`src/rtl/gpio_axil_pkg.sv`:
```
// Shared types and constants for the gpio_axil request-to-AXI-Lite bridge.
// Optional watchdog is enabled with the GPIO_AXIL_TIMEOUT_EN macro.
package gpio_axil_pkg;

  localparam int unsigned ADDR_W = 32;
  localparam int unsigned DATA_W = 32;
  localparam int unsigned STRB_W = 4;

  // Largest legal timeout; the counter is sized so any legal timeout fits.
  localparam int unsigned TIMEOUT_MAX = 65535;
  localparam int unsigned CNT_W       = $clog2(TIMEOUT_MAX + 1);

  typedef enum logic [2:0] {
    IDLE  = 3'd0,
    WRITE = 3'd1,
    WRESP = 3'd2,
    RADDR = 3'd3,
    RDATA = 3'd4,
    RESP  = 3'd5
  } state_e;

endpackage

```
`src/rtl/gpio_axil_if.sv`:
```
// AXI4-Lite channel bundle between the bridge (master) and the GPIO slave.
interface gpio_axil_if;
  import gpio_axil_pkg::*;

  logic [ADDR_W-1:0] WAddress;
  logic              AWvalid;
  logic              AWready;
  logic [DATA_W-1:0] Wdata;
  logic [STRB_W-1:0] strobe;
  logic              Wvalid;
  logic              Wready;
  logic              Bvalid;
  logic              Bready;
  logic [ADDR_W-1:0] RAddress;
  logic              ARvalid;
  logic              ARready;
  logic              Rvalid;
  logic [DATA_W-1:0] Rdata;
  logic              Rready;

  modport master (
    output WAddress, AWvalid, Wdata, strobe, Wvalid, Bready, RAddress, ARvalid, Rready,
    input  AWready, Wready, Bvalid, ARready, Rvalid, Rdata
  );

  modport slave (
    input  WAddress, AWvalid, Wdata, strobe, Wvalid, Bready, RAddress, ARvalid, Rready,
    output AWready, Wready, Bvalid, ARready, Rvalid, Rdata
  );

endinterface

```
`src/rtl/gpio_axil_watchdog.sv`:
```
// Stall counter: flags expiry on the cycle its count would reach TIMEOUT_CYCLES.
module gpio_axil_watchdog
  import gpio_axil_pkg::*;
#(
  parameter int unsigned TIMEOUT_CYCLES = 255
) (
  input  logic clock,
  input  logic reset,
  input  logic clear,
  input  logic enable,
  output logic expired
);

  logic [CNT_W-1:0] cnt_q, cnt_d;

  // Next count: clear wins over increment.
  always_comb begin
    cnt_d = cnt_q;
    if (clear) begin
      cnt_d = '0;
    end else if (enable) begin
      cnt_d = cnt_q + CNT_W'(1);
    end
  end

  // Count register.
  always_ff @(posedge clock or posedge reset) begin
    if (reset) begin
      cnt_q <= '0;
    end else begin
      cnt_q <= cnt_d;
    end
  end

  // Depends only on registered state so it cannot loop back through clear.
  assign expired = enable && (cnt_q == CNT_W'(TIMEOUT_CYCLES - 1));

endmodule

```
`src/rtl/gpio_axil_master.sv`:
```
// Single-outstanding native request to AXI4-Lite master bridge.
// GPIO_AXIL_TIMEOUT_EN adds a watchdog that aborts stalled transactions.
module gpio_axil_master
  import gpio_axil_pkg::*;
#(
  parameter int unsigned TIMEOUT_CYCLES = 255
) (
  input  logic              clock,
  input  logic              reset,
  input  logic              req_valid,
  output logic              req_ready,
  input  logic              req_write,
  input  logic [ADDR_W-1:0] req_addr,
  input  logic [DATA_W-1:0] req_wdata,
  input  logic [STRB_W-1:0] req_strb,
  output logic              rsp_valid,
  input  logic              rsp_ready,
  output logic [DATA_W-1:0] rsp_rdata,
  output logic              rsp_err,
  gpio_axil_if.master       axi
);

  if (TIMEOUT_CYCLES < 1 || TIMEOUT_CYCLES > TIMEOUT_MAX) begin : g_bad_timeout
    $error("gpio_axil_master: TIMEOUT_CYCLES out of range");
  end

  state_e            state_q, state_d;
  logic [ADDR_W-1:0] waddr_q, waddr_d, raddr_q, raddr_d;
  logic [DATA_W-1:0] wdata_q, wdata_d, rsp_rdata_q, rsp_rdata_d;
  logic [STRB_W-1:0] strb_q, strb_d;
  logic awvalid_q, awvalid_d, wvalid_q, wvalid_d, bready_q, bready_d;
  logic arvalid_q, arvalid_d, rready_q, rready_d, rsp_valid_q, rsp_valid_d;
  logic aw_hs_c, w_hs_c, b_hs_c, ar_hs_c, r_hs_c, abort_c;

  assign aw_hs_c = awvalid_q & axi.AWready;
  assign w_hs_c  = wvalid_q  & axi.Wready;
  assign b_hs_c  = bready_q  & axi.Bvalid;
  assign ar_hs_c = arvalid_q & axi.ARready;
  assign r_hs_c  = rready_q  & axi.Rvalid;

  // Next-state and registered-output logic; watchdog abort overrides everything.
  always_comb begin
    state_d     = state_q;
    waddr_d     = waddr_q;
    wdata_d     = wdata_q;
    strb_d      = strb_q;
    raddr_d     = raddr_q;
    awvalid_d   = awvalid_q;
    wvalid_d    = wvalid_q;
    bready_d    = bready_q;
    arvalid_d   = arvalid_q;
    rready_d    = rready_q;
    rsp_valid_d = rsp_valid_q;
    rsp_rdata_d = rsp_rdata_q;
    unique case (state_q)
      IDLE: begin
        if (req_valid) begin
          if (req_write) begin
            waddr_d   = req_addr;
            wdata_d   = req_wdata;
            strb_d    = req_strb;
            awvalid_d = 1'b1;
            wvalid_d  = 1'b1;
            state_d   = WRITE;
          end else begin
            raddr_d   = req_addr;
            arvalid_d = 1'b1;
            state_d   = RADDR;
          end
        end
      end
      WRITE: begin
        if (aw_hs_c) awvalid_d = 1'b0;
        if (w_hs_c)  wvalid_d  = 1'b0;
        // Each channel is done once its valid has dropped or drops now.
        if (!(awvalid_q && !aw_hs_c) && !(wvalid_q && !w_hs_c)) begin
          bready_d = 1'b1;
          state_d  = WRESP;
        end
      end
      WRESP: begin
        if (b_hs_c) begin
          bready_d    = 1'b0;
          rsp_rdata_d = '0;
          rsp_valid_d = 1'b1;
          state_d     = RESP;
        end
      end
      RADDR: begin
        if (ar_hs_c) begin
          arvalid_d = 1'b0;
          rready_d  = 1'b1;
          state_d   = RDATA;
        end
      end
      RDATA: begin
        if (r_hs_c) begin
          rsp_rdata_d = axi.Rdata;
          rready_d    = 1'b0;
          rsp_valid_d = 1'b1;
          state_d     = RESP;
        end
      end
      RESP: begin
        if (rsp_ready) begin
          rsp_valid_d = 1'b0;
          state_d     = IDLE;
        end
      end
      default: state_d = IDLE;
    endcase
    if (abort_c) begin
      awvalid_d   = 1'b0;
      wvalid_d    = 1'b0;
      bready_d    = 1'b0;
      arvalid_d   = 1'b0;
      rready_d    = 1'b0;
      rsp_rdata_d = '0;
      rsp_valid_d = 1'b1;
      state_d     = RESP;
    end
  end

  // State and output registers; async reset drops every valid/ready at once.
  always_ff @(posedge clock or posedge reset) begin
    if (reset) begin
      state_q     <= IDLE;
      waddr_q     <= '0;
      wdata_q     <= '0;
      strb_q      <= '0;
      raddr_q     <= '0;
      awvalid_q   <= 1'b0;
      wvalid_q    <= 1'b0;
      bready_q    <= 1'b0;
      arvalid_q   <= 1'b0;
      rready_q    <= 1'b0;
      rsp_valid_q <= 1'b0;
      rsp_rdata_q <= '0;
    end else begin
      state_q     <= state_d;
      waddr_q     <= waddr_d;
      wdata_q     <= wdata_d;
      strb_q      <= strb_d;
      raddr_q     <= raddr_d;
      awvalid_q   <= awvalid_d;
      wvalid_q    <= wvalid_d;
      bready_q    <= bready_d;
      arvalid_q   <= arvalid_d;
      rready_q    <= rready_d;
      rsp_valid_q <= rsp_valid_d;
      rsp_rdata_q <= rsp_rdata_d;
    end
  end

`ifdef GPIO_AXIL_TIMEOUT_EN
  logic rsp_err_q, rsp_err_d;
  logic any_hs_c, wd_clear_c, wd_enable_c, wd_expired;

  assign any_hs_c    = aw_hs_c | w_hs_c | b_hs_c | ar_hs_c | r_hs_c;
  assign wd_enable_c = (state_q == WRITE) || (state_q == WRESP) ||
                       (state_q == RADDR) || (state_q == RDATA);
  assign wd_clear_c  = (state_d != state_q) || any_hs_c;
  // A handshake on the expiry cycle is progress, so it suppresses the abort.
  assign abort_c     = wd_expired & ~any_hs_c;

  gpio_axil_watchdog #(
    .TIMEOUT_CYCLES(TIMEOUT_CYCLES)
  ) u_watchdog (
    .clock  (clock),
    .reset  (reset),
    .clear  (wd_clear_c),
    .enable (wd_enable_c),
    .expired(wd_expired)
  );

  // Error flag: set by an abort, cleared by the next accepted request.
  always_comb begin
    rsp_err_d = rsp_err_q;
    if (req_valid && req_ready) rsp_err_d = 1'b0;
    if (abort_c)                rsp_err_d = 1'b1;
  end

  // Error flag register.
  always_ff @(posedge clock or posedge reset) begin
    if (reset) begin
      rsp_err_q <= 1'b0;
    end else begin
      rsp_err_q <= rsp_err_d;
    end
  end

  assign rsp_err = rsp_err_q;
`else
  assign abort_c = 1'b0;
  assign rsp_err = 1'b0;
`endif

  assign req_ready    = (state_q == IDLE);
  assign rsp_valid    = rsp_valid_q;
  assign rsp_rdata    = rsp_rdata_q;
  assign axi.WAddress = waddr_q;
  assign axi.Wdata    = wdata_q;
  assign axi.strobe   = strb_q;
  assign axi.AWvalid  = awvalid_q;
  assign axi.Wvalid   = wvalid_q;
  assign axi.Bready   = bready_q;
  assign axi.RAddress = raddr_q;
  assign axi.ARvalid  = arvalid_q;
  assign axi.Rready   = rready_q;

endmodule

```
`src/flat_wrapper.sv`:
```
// flat-port wrapper written by rule: the top's interface ports become plain ports
module gpio_axil_master_flat import gpio_axil_pkg::*;
#(
  parameter int unsigned TIMEOUT_CYCLES = 255
)
  (clock, reset, req_valid, req_ready, req_write, req_addr, req_wdata, req_strb, rsp_valid, rsp_ready, rsp_rdata, rsp_err, axi_WAddress, axi_AWvalid, axi_Wdata, axi_strobe, axi_Wvalid, axi_Bready, axi_RAddress, axi_ARvalid, axi_Rready, axi_AWready, axi_Wready, axi_Bvalid, axi_ARready, axi_Rvalid, axi_Rdata);
  gpio_axil_if axi_i ();
  input  logic clock;
  input  logic reset;
  input  logic req_valid;
  output logic req_ready;
  input  logic req_write;
  input  logic [ADDR_W-1:0] req_addr;
  input  logic [DATA_W-1:0] req_wdata;
  input  logic [STRB_W-1:0] req_strb;
  output logic rsp_valid;
  input  logic rsp_ready;
  output logic [DATA_W-1:0] rsp_rdata;
  output logic rsp_err;
  output wire logic [$bits(axi_i.WAddress)-1:0] axi_WAddress;
  output wire logic [$bits(axi_i.AWvalid)-1:0] axi_AWvalid;
  output wire logic [$bits(axi_i.Wdata)-1:0] axi_Wdata;
  output wire logic [$bits(axi_i.strobe)-1:0] axi_strobe;
  output wire logic [$bits(axi_i.Wvalid)-1:0] axi_Wvalid;
  output wire logic [$bits(axi_i.Bready)-1:0] axi_Bready;
  output wire logic [$bits(axi_i.RAddress)-1:0] axi_RAddress;
  output wire logic [$bits(axi_i.ARvalid)-1:0] axi_ARvalid;
  output wire logic [$bits(axi_i.Rready)-1:0] axi_Rready;
  input wire logic [$bits(axi_i.AWready)-1:0] axi_AWready;
  input wire logic [$bits(axi_i.Wready)-1:0] axi_Wready;
  input wire logic [$bits(axi_i.Bvalid)-1:0] axi_Bvalid;
  input wire logic [$bits(axi_i.ARready)-1:0] axi_ARready;
  input wire logic [$bits(axi_i.Rvalid)-1:0] axi_Rvalid;
  input wire logic [$bits(axi_i.Rdata)-1:0] axi_Rdata;
  assign axi_WAddress = axi_i.WAddress;
  assign axi_AWvalid = axi_i.AWvalid;
  assign axi_Wdata = axi_i.Wdata;
  assign axi_strobe = axi_i.strobe;
  assign axi_Wvalid = axi_i.Wvalid;
  assign axi_Bready = axi_i.Bready;
  assign axi_RAddress = axi_i.RAddress;
  assign axi_ARvalid = axi_i.ARvalid;
  assign axi_Rready = axi_i.Rready;
  assign axi_i.AWready = axi_AWready;
  assign axi_i.Wready = axi_Wready;
  assign axi_i.Bvalid = axi_Bvalid;
  assign axi_i.ARready = axi_ARready;
  assign axi_i.Rvalid = axi_Rvalid;
  assign axi_i.Rdata = axi_Rdata;
  gpio_axil_master #(.TIMEOUT_CYCLES(TIMEOUT_CYCLES)) u_core (.clock(clock), .reset(reset), .req_valid(req_valid), .req_ready(req_ready), .req_write(req_write), .req_addr(req_addr), .req_wdata(req_wdata), .req_strb(req_strb), .rsp_valid(rsp_valid), .rsp_ready(rsp_ready), .rsp_rdata(rsp_rdata), .rsp_err(rsp_err), .axi(axi_i));
endmodule
```
`config.mk`:
```
export PLATFORM = asap7
export DESIGN_NAME = gpio_axil_master_flat
export DESIGN_NICKNAME = d
export VERILOG_FILES = /design/src/rtl/gpio_axil_pkg.sv /design/src/rtl/gpio_axil_if.sv /design/src/rtl/gpio_axil_watchdog.sv /design/src/rtl/gpio_axil_master.sv /design/src/flat_wrapper.sv
export SDC_FILE = /design/constraint.sdc
export NUM_CORES = 1
export LEC_CHECK = 0
export BUFFER_PORTS_ARGS = -buffer_cell BUFx2_ASAP7_75t_R
export CORE_MARGIN = 1.5
export CORE_UTILIZATION = 56
export CORNER = BC
export CTS_CLUSTER_SIZE = 28
export DETAILED_ROUTE_END_ITERATION = 7
export HOLD_SLACK_MARGIN = 6.0
export PLACE_DENSITY = 0.87
export SYNTH_ARGS = -nofsm -noshare
export SYNTH_HDL_FRONTEND = slang
export SYNTH_SLANG_ARGS = --single-unit
```
`constraint.sdc`:
```
# times in ps, capacitances in fF
create_clock -name clock -period 674 [get_ports clock]
set_clock_uncertainty 20 [all_clocks]
set_input_delay 33.7 -clock clock [delete_from_list [all_inputs] [get_ports clock]]
set_output_delay 33.7 -clock clock [all_outputs]
set_load 1 [all_outputs]
```
== After elaboration in Yosys (flattened, before gate mapping) ==
Cells that the tools add are included.
Word-level totals
  register bits: 141
  input bits: 110
Operators by class
  equality and inequality tests: 15
  muxes and demuxes: 31
  bitwise gates (word level): 6
  reduce and logical (&&, ||, !) cells: 24
Operators by type and width (count)
  2-to-1 mux 32 bit: 2
  one-hot mux 32 bit (2 select lines): 1
  2-to-1 mux 3 bit: 6
  one-hot mux 3 bit (6 select lines): 1
  AND reduction 4 bit: 4
  AND reduction 3 bit: 5
  2-to-1 mux 1 bit: 14
  != test 2 x 1 -> 1 bit (second input constant): 7
  one-hot mux 1 bit (2 select lines): 5
  nonzero test 2 bit: 5
  equality test 3 x 2 -> 1 bit (second input constant): 2
  equality test 3 bit (second input constant): 2
  != test 2 bit (second input constant): 3
  AND reduction 6 bit: 1
  bitwise AND 1 bit: 5
  logical NOT 1 bit: 4
  equality test 3 x 1 -> 1 bit (second input constant): 1
  logical AND 1 bit: 3
  logical NOT 3 bit: 1
  one-hot mux 1 bit (3 select lines): 1
  nonzero test 3 bit: 1
  2-to-1 mux 2 bit: 1
  NOT 1 bit: 1

== Depth between registers and ports, before layout ==
Gate-level depths: netlist of the first run.
  depth in word-level cells: 7
  depth in mapped cells: 7

== Worst setup path after synthesis of the first run ==
Ideal clock, no wire load.
  path type: reg2reg
  start point: reg u_core.state_q[2]
  end point: reg u_core.rsp_rdata_q[28], in the netlist u_core.rsp_rdata[28]
  library setup time: 14.6 ps
  data arrival time: 175.1 ps
  setup slack: 464.3 ps
  cell stages (with the launch flop): 7
  path buffers: 1
  period minus slack after synthesis: 209.7 ps
  cell sequence: DFFASRHQNx1 > INVx2 > AND4x1 > OA211x2 > BUFx6f > AND3x1 > AO21x2
On the way
  longest elaborated chain between the ends: 3
RTL lines
  start: declaration: line gpio_axil_master.sv:27  | state_e state_q, state_d;
  start signal: assignment: line gpio_axil_master.sv:140  | state_q <= state_d;
  equality test 3 bit / equality test 3 x 2 -> 1 bit (equally long branches): line gpio_axil_master.sv:55  | unique case (state_q)
  != test 2 x 1 -> 1 bit (no source line) / nonzero test 2 bit (equally long branches)
  AND reduction 3 bit (no source line)
  end signal: assignment: line gpio_axil_master.sv:151  | rsp_rdata_q <= rsp_rdata_d;
  end: declaration: line gpio_axil_master.sv:29  | logic [DATA_W-1:0] wdata_q, wdata_d, rsp_rdata_q, rsp_rdata_d;
Several ways; a longest one is shown, not always the timed one.
A chain may end at the register's enable or synchronous reset.

== Worst setup path after layout of the first run ==
  start point: reg u_core.state_q[1]
  end point: reg u_core.waddr_q[21], in the netlist u_core.axi.WAddress[21]
On the way
  longest elaborated chain between the ends: 2
RTL lines
  logical NOT 3 bit: line gpio_axil_master.sv:55
  AND reduction 3 bit (no source line)
  end signal: assignment: line gpio_axil_master.sv:141  | waddr_q <= waddr_d;
  end: declaration: line gpio_axil_master.sv:28  | logic [ADDR_W-1:0] waddr_q, waddr_d, raddr_q, raddr_d;
No other way between the ends.

==> results of run 1 <==
## layout by cell type, fill, tap and decap left out
| cell type | instances |
|---|---|
| BUFx2 | 670 |
| INVx1 | 142 |
| DFFASRHQNx1 | 141 |
| TIEHIx1 | 141 |
| AO21x1 | 106 |
| OA21x2 | 102 |
| AND3x1 | 36 |
| AO21x2 | 30 |
| BUFx10 | 16 |
| NAND2x1 | 6 |
| OA211x2 | 4 |
| AND4x1 | 4 |
| INVx3 | 4 |
| INVx5 | 4 |
| OAI21x1 | 3 |
| AOI21x1 | 3 |
| INVx4 | 3 |
| BUFx12 | 3 |
| INVx2 | 2 |
| OAI22x1 | 2 |
| OR3x2 | 2 |
| NOR2x1 | 2 |
| AND2x2 | 2 |
| OR3x1 | 2 |
| BUFx8 | 2 |
| BUFx3 | 2 |
| AND2x4 | 1 |
| AO22x1 | 1 |
| NAND2x2 | 1 |
| AO211x2 | 1 |
| AOI22x1 | 1 |
| OR2x4 | 1 |
| NAND3x1 | 1 |
| TIELOx1 | 1 |
| BUFx4 | 1 |
## path summary, 6_finish.rpt
| check | startpoint | endpoint | slack, ps | depth (start not counted) |
|---|---|---|---|---|
| max | u_core.state_q[1] | u_core.axi.WAddress[21] | 263 | 5 |
| min | axi_Rdata[25] | u_core.rsp_rdata[25] | 8 | 6 |
| max reg2reg | u_core.state_q[1] | u_core.axi.WAddress[21] | 263 | 5 |
| min reg2reg | u_core.rsp_valid | u_core.rsp_valid | 22 | 1 |
| max in group asynchronous | reset | u_core.axi.RAddress[4] | 488 | 5 |
| min in group asynchronous | reset | u_core.rsp_rdata[8] | 13 | 4 |
## metrics by stage
step                      setup slack, ps  util [%]  area, um^2  total power [mW]  hold slack [ps]
after floorplan                       357         -         101              1.21             18.1
after global placement                316      71.2         117              1.40             19.1
after detailed placement              313      71.2         117              1.41             19.5
after CTS                             298      84.5         139              1.84            -32.7
after global routing                  262      93.2         153              2.01             5.74
final                                 263      93.2         153              1.97             7.75
## layout make-up
type	instances	area, um^2
multi-input combinational	311	30.1
inverter	145	6.40
clock buffer	22	4.42
tap	94	2.74
clock inverter	10	0.889
sequential	141	53.5
tie	142	6.21
fill	359	11.2
timing repair buffer	672	49.0
## logic make-up after synthesis
| group | after synthesis | synth area share (%) |
|---|---|---|
| AOI/OAI and AO/OA | 253 | 26.1 |
| buffers and inverters | 190 | 11.8 |
| DFF | 141 | 56.4 |
| and+or+nand+nor | 58 | 5.68 |
| other | 2 | 0.0923 |
## flip-flops by register name, indices dropped and copies added (netlist names)
signal and count:
u_core.axi.Wdata 32, u_core.rsp_valid 1, u_core.rsp_rdata 32, u_core.axi.Bready 1
u_core.axi.AWvalid 1, u_core.axi.Rready 1, u_core.axi.Wvalid 1, u_core.axi.WAddress 32
u_core.axi.ARvalid 1, u_core.axi.RAddress 32, u_core.state_q 3, u_core.axi.strobe 4
## power breakdown
group | internal [mW] | leakage (nW) | total (mW) | switching (mW)
sequential | 0.547 | 16.5 | 0.626 | 0.0788
combinational | 0.540 | 53.9 | 1.01 | 0.472
clock | 0.192 | 4.87 | 0.333 | 0.141
## repair_timing
action | 4_1_cts | 5_1_grt
gates resized for setup | 0 | 0
hold buffers | 226 | 196
setup buffers | 0 | 0
endpoints found under the hold margin | 211 | 171
## per-layer routing
layer  track usage, %  routed length (um)  vias up
M4               5.74                 610      307
M2               26.6                 928     5458
M7                  0                  10        -
M5               7.03                 361        8
M6                  0                   2       10
M1                  -                   -     3492
M3               29.9                2120     1529
## worst max-delay path, cell delays in order, from the launching register on
cell         delay [ps]
DFFASRHQNx1          73
AND3x1               32
AND2x4               55
NAND2x2             113
OA21x2               38
BUFx2                15
==> key figures, run 1 <==
Detailed routing
  – WL final: slightly above 4000 um
  – DR vias/cell: 7.03
  – Iteration-0 DRC Markers: 346
  – Final ANT Viol Nets: 0
  – Mean routed wirelength per cell: 2.62 um
  – Total number of vias: 10804
  – Drt pass-1 iters: 4
  – Drt drc: 0

GRT
  – Gr usage total: 14.1%
  – Vias in the first global route: 8443
  – Pin count of the biggest net entering global routing: 105
  – First-pass GRT wire length: 4600 um
  – Gr ovfl total: 0

Die
  – Row count: 47
  – Die Y: between 15 and 20 um
  – Die width: 16.0 um
  – Core Region: 164 um^2
  – Die footprint: between 200 and 300 um^2
  – Io pins: 250
  – Initial Util: around 58%

Power and ir drop
  – VDD IR max: 3970 uV
  – Pwr per Cell Area: ~13000 mW/mm^2
  – Lkg Pwr: 75.2 nW

Worst setup path
  – Arrival time at the worst endpoint: roughly 440 ps
  – Crit. End Element: flop
  – WP data required: 702 ps
  – Critical path class: flop to flop
  – Crit start category: flop
  – Critical-path maximum fanout: 104

STA
  – Fin crit share: between 60 and 70%
  – Max-slew violations: 0
  – Relative slew slack: 17.3%
  – Hold Fails Final Rpt: 0
  – Min cycle time layout: 411 ps
  – Worst Tran Pin Value: 265 ps
  – Final setup vio count: 0
  – Sum Neg Setup Slack: 0 ps
  – Max Clk Rate: 2.43 GHz
  – RSZ-0062 raised after global routing: no

Clock tree
  – CTS clk-pin slew, worst paths: between 10 and 15 ps
  – Root Buffer: BUFx4
  – Clock latency at the later pin of the worst-skew pair: 62 ps
  – CTS sink cnt: roughly 140
  – TritonCTS clock tree: done
  – Clock buffer depth: 2
  – Cts bufs inserted: 17
  – H-tree Lvls: 4

Outcome
  – Outcome: complete, no violations

Placement
  – Detail Placement HPWL: 1650 um
  – RePlAce Congestion: 0.564
  – Total placed cells including tap cells: 1083
  – Port Buffers: around 250

Logic synthesis
  – Synth Warn #: 1
  – Post-synth top cells: INVx1, DFFASRHQNx1, AO21x1, OA21x2, AND3x1
  – Synth top area share: about 56%
  – Most used DFF post-synth: DFFASRHQNx1
  – Async SR Flop Fraction: 100%
  – Top-count cell post-synth: INVx1
  – Unique masters post-synth: 31
  – Largest cells by area after synthesis: DFFASRHQNx1, OA21x2, AO21x1
  – Register area share after synthesis: between 50% and 60%
  – Cell taking the most area after synthesis: DFFASRHQNx1
  – #FFs+latches synth: 141
  – Cell count after synthesis: between 600 and 700
  – Avg Cell Area, Syn: 0.147 um^2
  – Mapped Area: 94.8 um^2

Layout
  – Ratio of cells with drive above 1 in the final layout: 59.0%
  – Post-Layout Cell Count: approximately 1500
  – Diode count: 0
  – Area Growth Syn to Fin: 61.6%
  – Final nets: about 1500

Run
  – Max_cap viols: 0

Hold path
  – HP Class: input pin to flop
Note: power is estimated with default switching activity, not from simulation.
==> run 2, diff against run 1 <==
--- a/config.mk
+++ b/config.mk
@@ -7,12 +7,12 @@
 export LEC_CHECK = 0
 export BUFFER_PORTS_ARGS = -buffer_cell BUFx2_ASAP7_75t_R
 export CORE_MARGIN = 1.5
-export CORE_UTILIZATION = 56
+export CORE_UTILIZATION = 47
 export CORNER = BC
 export CTS_CLUSTER_SIZE = 28
 export DETAILED_ROUTE_END_ITERATION = 7
 export HOLD_SLACK_MARGIN = 6.0
-export PLACE_DENSITY = 0.87
+export PLACE_DENSITY = 0.78
 export SYNTH_ARGS = -nofsm -noshare
 export SYNTH_HDL_FRONTEND = slang
 export SYNTH_SLANG_ARGS = --single-unit
==> constraint.sdc (replaced) <==
# times in ps, capacitances in fF
create_clock -name clock -period 370 [get_ports clock]
set_clock_uncertainty 20 [all_clocks]
set_input_delay 18.5 -clock clock [delete_from_list [all_inputs] [get_ports clock]]
set_output_delay 18.5 -clock clock [all_outputs]
set_load 1 [all_outputs]
==> run 2 against run 1 <==
The run now ends with hold timing unresolved; maximum frequency is 30% higher; combinational power is 90% higher; critical path depth is 1 higher; die area is 15% higher; critical path type unchanged; largest cell class is now non-clock buffers.
==> key figures, run 2 (synthesis results as in run 1) <==
Outcome
  – Outcome: finished, violations left
  – Failing checks: hold timing

Worst setup path
  – Crit start category: flop
  – WP data required: 397 ps (-306 ps)
  – Crit. End Element: flop
  – Critical path class: flop to flop
  – Arrival time at the worst endpoint: 344 ps (-96 ps)
  – Critical-path maximum fanout: 61 (-41%)

Power and ir drop
  – VDD IR max: 6820 uV (+72%)
  – P_sw: 1.21 mW (+74%)
  – Logic pwr share: 53.6% (+2.2 points)
  – Pwr per Cell Area: 22500 mW/mm^2 (+75%)
  – Total power: 3.59 mW (+82%)
  – Switching part of the total: 33.6% (-1.5 points)
  – Clock network fraction of total power: 15.3% (-1.6 points)
  – Sequential share of power: 31.2% (-0.5 points)
  – Lkg Pwr: 79.9 nW (+6.1%)
  – Internal power: 2.38 mW (+86%)

STA
  – Max-slew violations: 0 (unchanged)
  – Final setup margin: 53.1 ps (-210 ps)
  – Max Clk Rate: 3.16 GHz (+30%)
  – Relative slew slack: 41.8% (+24 points)
  – Worst Tran Pin Value: 186 ps (-78.4 ps)
  – Hold Fails Final Rpt: 29 (+29)
  – Sum Neg Setup Slack: 0 ps (unchanged)
  – Final hold slack: -13.3 ps (-21.0 ps)
  – Min cycle time layout: 317 ps (-93.9 ps)
  – RSZ-0062 raised after global routing: no
  – Fin crit share: 85.6% (+25 points)
  – Final setup vio count: 0 (unchanged)

Layout
  – Final nets: 1624 (+5.5%)
  – Area Growth Syn to Fin: 68.5%
  – Multi-input logic area: 30.1 um^2 (unchanged)
  – Finished Cell Area: 160 um^2 (+4.2%)
  – Post-Layout Cell Count: 1629 (+6.0%)
  – Commonest cells after routing, fill and taps aside: BUFx2, INVx1, DFFASRHQNx1, TIEHIx1, AO21x1
  – Most common cell after layout, fill and taps aside: BUFx2
  – Diode count: 0 (unchanged)
  – Fillers: 713 (+99%)
  – Ratio of cells with drive above 1 in the final layout: 61.2% (+2.2 points)
  – Sequential Area: 53.5 um^2 (unchanged)
  – Finished Core Util: 80.4% (-13 points)

Clock tree
  – CTS sink cnt: 141 (unchanged)
  – Hold Buf Count CTS: 228 (+0.88%)
  – Post-CTS setup buffers: 0 (unchanged)
  – Clock latency at the later pin of the worst-skew pair: 61 ps (about the same)
  – Cts bufs inserted: 17 (unchanged)
  – H-tree Lvls: 4 (unchanged)
  – CTS clk-pin slew, worst paths: 13 ps (about the same)
  – Resized Gates After CTS: 0 (unchanged)
  – Root Buffer: BUFx4
  – TritonCTS clock tree: done
  – Clock buffer depth: 2 (unchanged)

Detailed routing
  – Final ANT Viol Nets: 0 (unchanged)
  – DR vias/cell: 6.28 (-11%)
  – Drt pass-1 iters: 5 (+1)
  – Total number of vias: 10223 (-5.4%)
  – Drt drc: 0 (unchanged)
  – Mean routed wirelength per cell: 2.08 um (-21%)
  – Iteration-0 DRC Markers: 256 (-26%)
  – WL final: 3380 um (-16%)

Placement
  – Detail Placement HPWL: 1720 um (+4.1%)
  – Total placed cells including tap cells: 1099 (+1.5%)
  – Pre-CTS setup slack: 86.2 ps (-227 ps)
  – Port Buffers: 248 (unchanged)
  – RePlAce Congestion: 0.550 (-2.6%)
  – Dpl cell area: 118 um^2 (+0.85%)

Die
  – Initial Util: 47.7% (-9.9 points)
  – Die Y: 17.2 um (+7.4%)
  – Die footprint: 296 um^2 (+15%)
  – Row count: 52 (+11%)
  – Die width: 17.2 um (+7.4%)
  – Io pins: 250 (unchanged)
  – Core Region: 199 um^2 (+21%)

GRT
  – Gr ovfl total: 0 (unchanged)
  – Pin count of the biggest net entering global routing: 79 (-25%)
  – Gr usage total: 11.3% (-2.9 points)
  – First-pass GRT wire length: 4320 um (-6.0%)
  – Vias in the first global route: 8245 (-2.3%)

Run
  – Max_cap viols: 0 (unchanged)

Hold path
  – HP Class: input pin to flop
run 2: final timing paths:
check / slack, ps / depth (start not counted) / from / end
worst max register to register: 53 / 6 / u_core.state_q[1] / u_core.axi.WAddress[17]
worst min register to register: 22 / 1 / u_core.rsp_valid / u_core.rsp_valid
worst min-delay path: -13 / 5 / req_wdata[11] / u_core.axi.Wdata[11]
max in group asynchronous: 211 / 7 / reset / u_core.axi.RAddress[25]
worst max-delay path: 53 / 6 / u_core.state_q[1] / u_core.axi.WAddress[17]
min in group asynchronous: 10 / 6 / reset / u_core.rsp_rdata[5]
run 2: cell type report:
| class | count | area share (%) |
|---|---|---|
| repair buffers | 756 | 34.7 |
| flip-flops and latches | 141 | 33.5 |
| multi-input cells | 311 | 18.8 |
| inverters | 145 | 4.01 |
| tie cells | 142 | 3.89 |
| clock buffers | 19 | 2.30 |
| well taps | 104 | 1.90 |
| clock inverters | 11 | 0.904 |
run 2: power groups by stage:
stage / combinational [mW] / clock [mW] / sequential (mW)
3_3_place_gp: 1.44 / 0 / 1.12
5_1_grt: 1.99 / 0.565 / 1.13
6_report: 1.92 / 0.548 / 1.12
4_1_cts: 1.66 / 0.546 / 1.11
3_5_place_dp: 1.46 / 0 / 1.12
2_1_floorplan: 1.11 / 0 / 1.10
run 2: critical path, stage by stage, from the launching register on:
cell and delay (ps):
DFFASRHQNx1 72, AND3x1 31, AND2x4 35, BUFx3 47, AO21x1 28, OA21x2 16
BUFx2 13
run 2: routing by layer:
| layer | routed length (um) | global-route usage (%) | up-vias | part of all wire, % |
|---|---|---|---|---|
| M7 | 0 | 0 | - | 0 |
| M6 | 0 | 0 | 0 | 0 |
| M5 | 242 | 5.58 | 0 | 7.2 |
| M4 | 405 | 4.25 | 229 | 12 |
| M3 | 1810 | 23.4 | 1046 | 53 |
| M2 | 924 | 22.0 | 5290 | 27 |
| M1 | - | - | 3658 | - |
==> run 3, diff against run 2 <==
--- a/config.mk
+++ b/config.mk
@@ -6,6 +6,7 @@
 export NUM_CORES = 1
 export LEC_CHECK = 0
 export BUFFER_PORTS_ARGS = -buffer_cell BUFx2_ASAP7_75t_R
+export CORE_ASPECT_RATIO = 0.8
 export CORE_MARGIN = 1.5
 export CORE_UTILIZATION = 47
 export CORNER = BC
==> run 3 against run 2 <==
The run still ends with hold timing unresolved; maximum frequency rose by 2.2%; setup slack improved by 6.9 ps; cell area fell by 0.78%; sequential cell count did not move; clock power rose by 1%; critical path type unchanged.
==> key figures, run 3 (synthesis results as in run 1) <==
Placement
  – Detail Placement HPWL: 1690 um (-1.7%)
  – Dpl cell area: 118 um^2 (-0.37%)
  – Total placed cells including tap cells: 1086 (-1.2%)
  – Port Buffers: 248 (unchanged)
  – RePlAce Congestion: 0.558 (+1.5%)

Clock tree
  – Clock buffer depth: 2 (unchanged)
  – Cts bufs inserted: 17 (unchanged)
  – Root Buffer: BUFx4
  – Clock latency at the later pin of the worst-skew pair: 61 ps (about the same)
  – TritonCTS clock tree: done
  – CTS sink cnt: 141 (unchanged)
  – Post-CTS setup buffers: 0 (unchanged)
  – Hold Buf Count CTS: 224 (-1.8%)
  – H-tree Lvls: 4 (unchanged)
  – Resized Gates After CTS: 0 (unchanged)
  – CTS clk-pin slew, worst paths: 13 ps (about the same)

STA
  – Final hold slack: -15.7 ps (-2.39 ps)
  – Fin crit share: 83.8% (-1.9 points)
  – Min cycle time layout: 310 ps (-6.88 ps)
  – Sum Neg Setup Slack: 0 ps (unchanged)
  – Max-slew violations: 0 (unchanged)
  – RSZ-0062 raised after global routing: no
  – Max Clk Rate: 3.23 GHz (+2.2%)
  – Hold Fails Final Rpt: 40 (+38%)
  – Worst Tran Pin Value: 180 ps (-6.45 ps)
  – Relative slew slack: 43.8% (+2.0 points)
  – Final setup vio count: 0 (unchanged)

Detailed routing
  – Total number of vias: 10078 (-1.4%)
  – Drt pass-1 iters: 4 (-1)
  – WL final: 3250 um (-3.9%)
  – Drt drc: 0 (unchanged)
  – Final ANT Viol Nets: 0 (unchanged)
  – Mean routed wirelength per cell: 2.02 um (-2.7%)
  – Iteration-0 DRC Markers: 190 (-26%)
  – DR vias/cell: 6.26 (-0.25%)

Layout
  – Fillers: 779 (+9.3%)
  – Finished Cell Area: 158 um^2 (-0.78%)
  – Finished Core Util: 80.6% (+0.24 points)
  – Commonest cells after routing, fill and taps aside: BUFx2, INVx1, DFFASRHQNx1, TIEHIx1, AO21x1
  – Final nets: 1616 (-0.49%)
  – Ratio of cells with drive above 1 in the final layout: 61.0% (-0.18 points)
  – Multi-input logic area: 30.1 um^2 (unchanged)
  – Sequential Area: 53.5 um^2 (unchanged)
  – Area Growth Syn to Fin: 67.2%
  – Post-Layout Cell Count: 1610 (-1.2%)
  – Diode count: 0 (unchanged)
  – Most common cell after layout, fill and taps aside: BUFx2

GRT
  – Gr ovfl total: 0 (unchanged)
  – Global routing usage on M4: 5.15% (+0.90 points)
  – First-pass GRT wire length: 4120 um (-4.7%)
  – Pin count of the biggest net entering global routing: 71 (-10%)
  – GR peak layer: M2
  – Vias in the first global route: 7864 (-4.6%)
  – M3 global-route usage: 21.3% (-2.1 points)
  – M2 GRT Util: 22.4% (+0.39 points)
  – Gr usage total: 10.8% (-0.47 points)

Power and ir drop
  – Internal power: 2.40 mW (+0.58%)
  – Pwr per Cell Area: 22600 mW/mm^2 (+0.67%)
  – Lkg Pwr: 79.4 nW (-0.59%)
  – Switching part of the total: 33.1% (-0.46 points)
  – Logic pwr share: 53.4% (-0.2 points)
  – Sequential share of power: 31.1% (about the same)
  – Clock network fraction of total power: 15.5% (+0.2 points)
  – VDD IR max: 10200 uV (+50%)
  – P_sw: 1.19 mW (-1.5%)

Die
  – Die width: 18.9 um (+9.7%)
  – Die Y: 15.7 um (-8.7%)
  – Row count: 46 (-12%)
  – Io pins: 250 (unchanged)
  – Initial Util: 48.2% (+0.52 points)
  – Core Region: 197 um^2 (-1.1%)
  – Die footprint: 296 um^2 (+0.17%)

Worst setup path
  – Critical-path maximum fanout: 55 (-9.8%)
  – Arrival time at the worst endpoint: 337 ps (-7 ps)
  – Crit start category: flop
  – Critical path class: flop to flop
  – Crit. End Element: flop
  – WP data required: 397 ps (about the same)

Outcome
  – Outcome: finished, violations left
  – Failing checks: hold timing

Hold path
  – HP Class: input pin to flop

Run
  – Max_cap viols: 0 (unchanged)
## run 3: cell count changes in the layout (fill, tap and decap cells not counted), sizes merged
cell | previous run | this run
BUF | 775 | 767
CKINVDC | 2 | 0
INV | 154 | 157
## run 3: metal layers
layer  up-vias  share of wire [%]  wire [um]
M4         200                 13        425
M6           0                  0          0
M1        3643                  -          -
M2        5243                 29        948
M3         992                 52       1690
M7           -                  0          0
M5           0                5.7        185
## run 3: power by group through the flow
stage,Clock [mW],Sequential (mW),Combinational (mW)
after CTS,0.553,1.11,1.66
after global routing,0.572,1.13,1.99
after floorplan,0,1.10,1.11
after global placement,0,1.11,1.44
after detailed placement,0,1.12,1.45
final,0.554,1.12,1.91
## run 3: worst paths after layout
path,startpoint,endpoint,slack (ps),cells past startpoint
max,u_core.state_q[0],u_core.axi.WAddress[0],60,6
max in group asynchronous,reset,u_core.axi.RAddress[18],244,7
min reg2reg,u_core.rsp_valid,u_core.rsp_valid,21,1
max reg2reg,u_core.state_q[0],u_core.axi.WAddress[0],60,6
min in group asynchronous,reset,u_core.axi.WAddress[0],7,6
min,req_wdata[21],u_core.axi.Wdata[21],-16,5
## run 3: area by class of cell
| class | count | area share, % |
|---|---|---|
| flip-flops and latches | 141 | 33.7 |
| repair buffers | 748 | 34.6 |
| well taps | 92 | 1.69 |
| multi-input cells | 311 | 19.0 |
| clock buffers | 19 | 2.38 |
| tie cells | 142 | 3.92 |
| inverters | 145 | 4.04 |
| clock inverters | 12 | 0.662 |
## run 3: metrics by stage
stage	setup slack [ps]	power, mW
after detailed placement	84.5	2.57
final	60.0	3.58
after global placement	86.2	2.56
after floorplan	68.1	2.21
after CTS	69.5	3.32
after global routing	51.7	3.68
## run 3: worst max-delay path: stages (launching register included)
cell and delay (ps):
DFFASRHQNx1 70, AND3x1 33, AND2x4 40, BUFx3 53, AO21x1 24, OA21x2 17
BUFx2 13
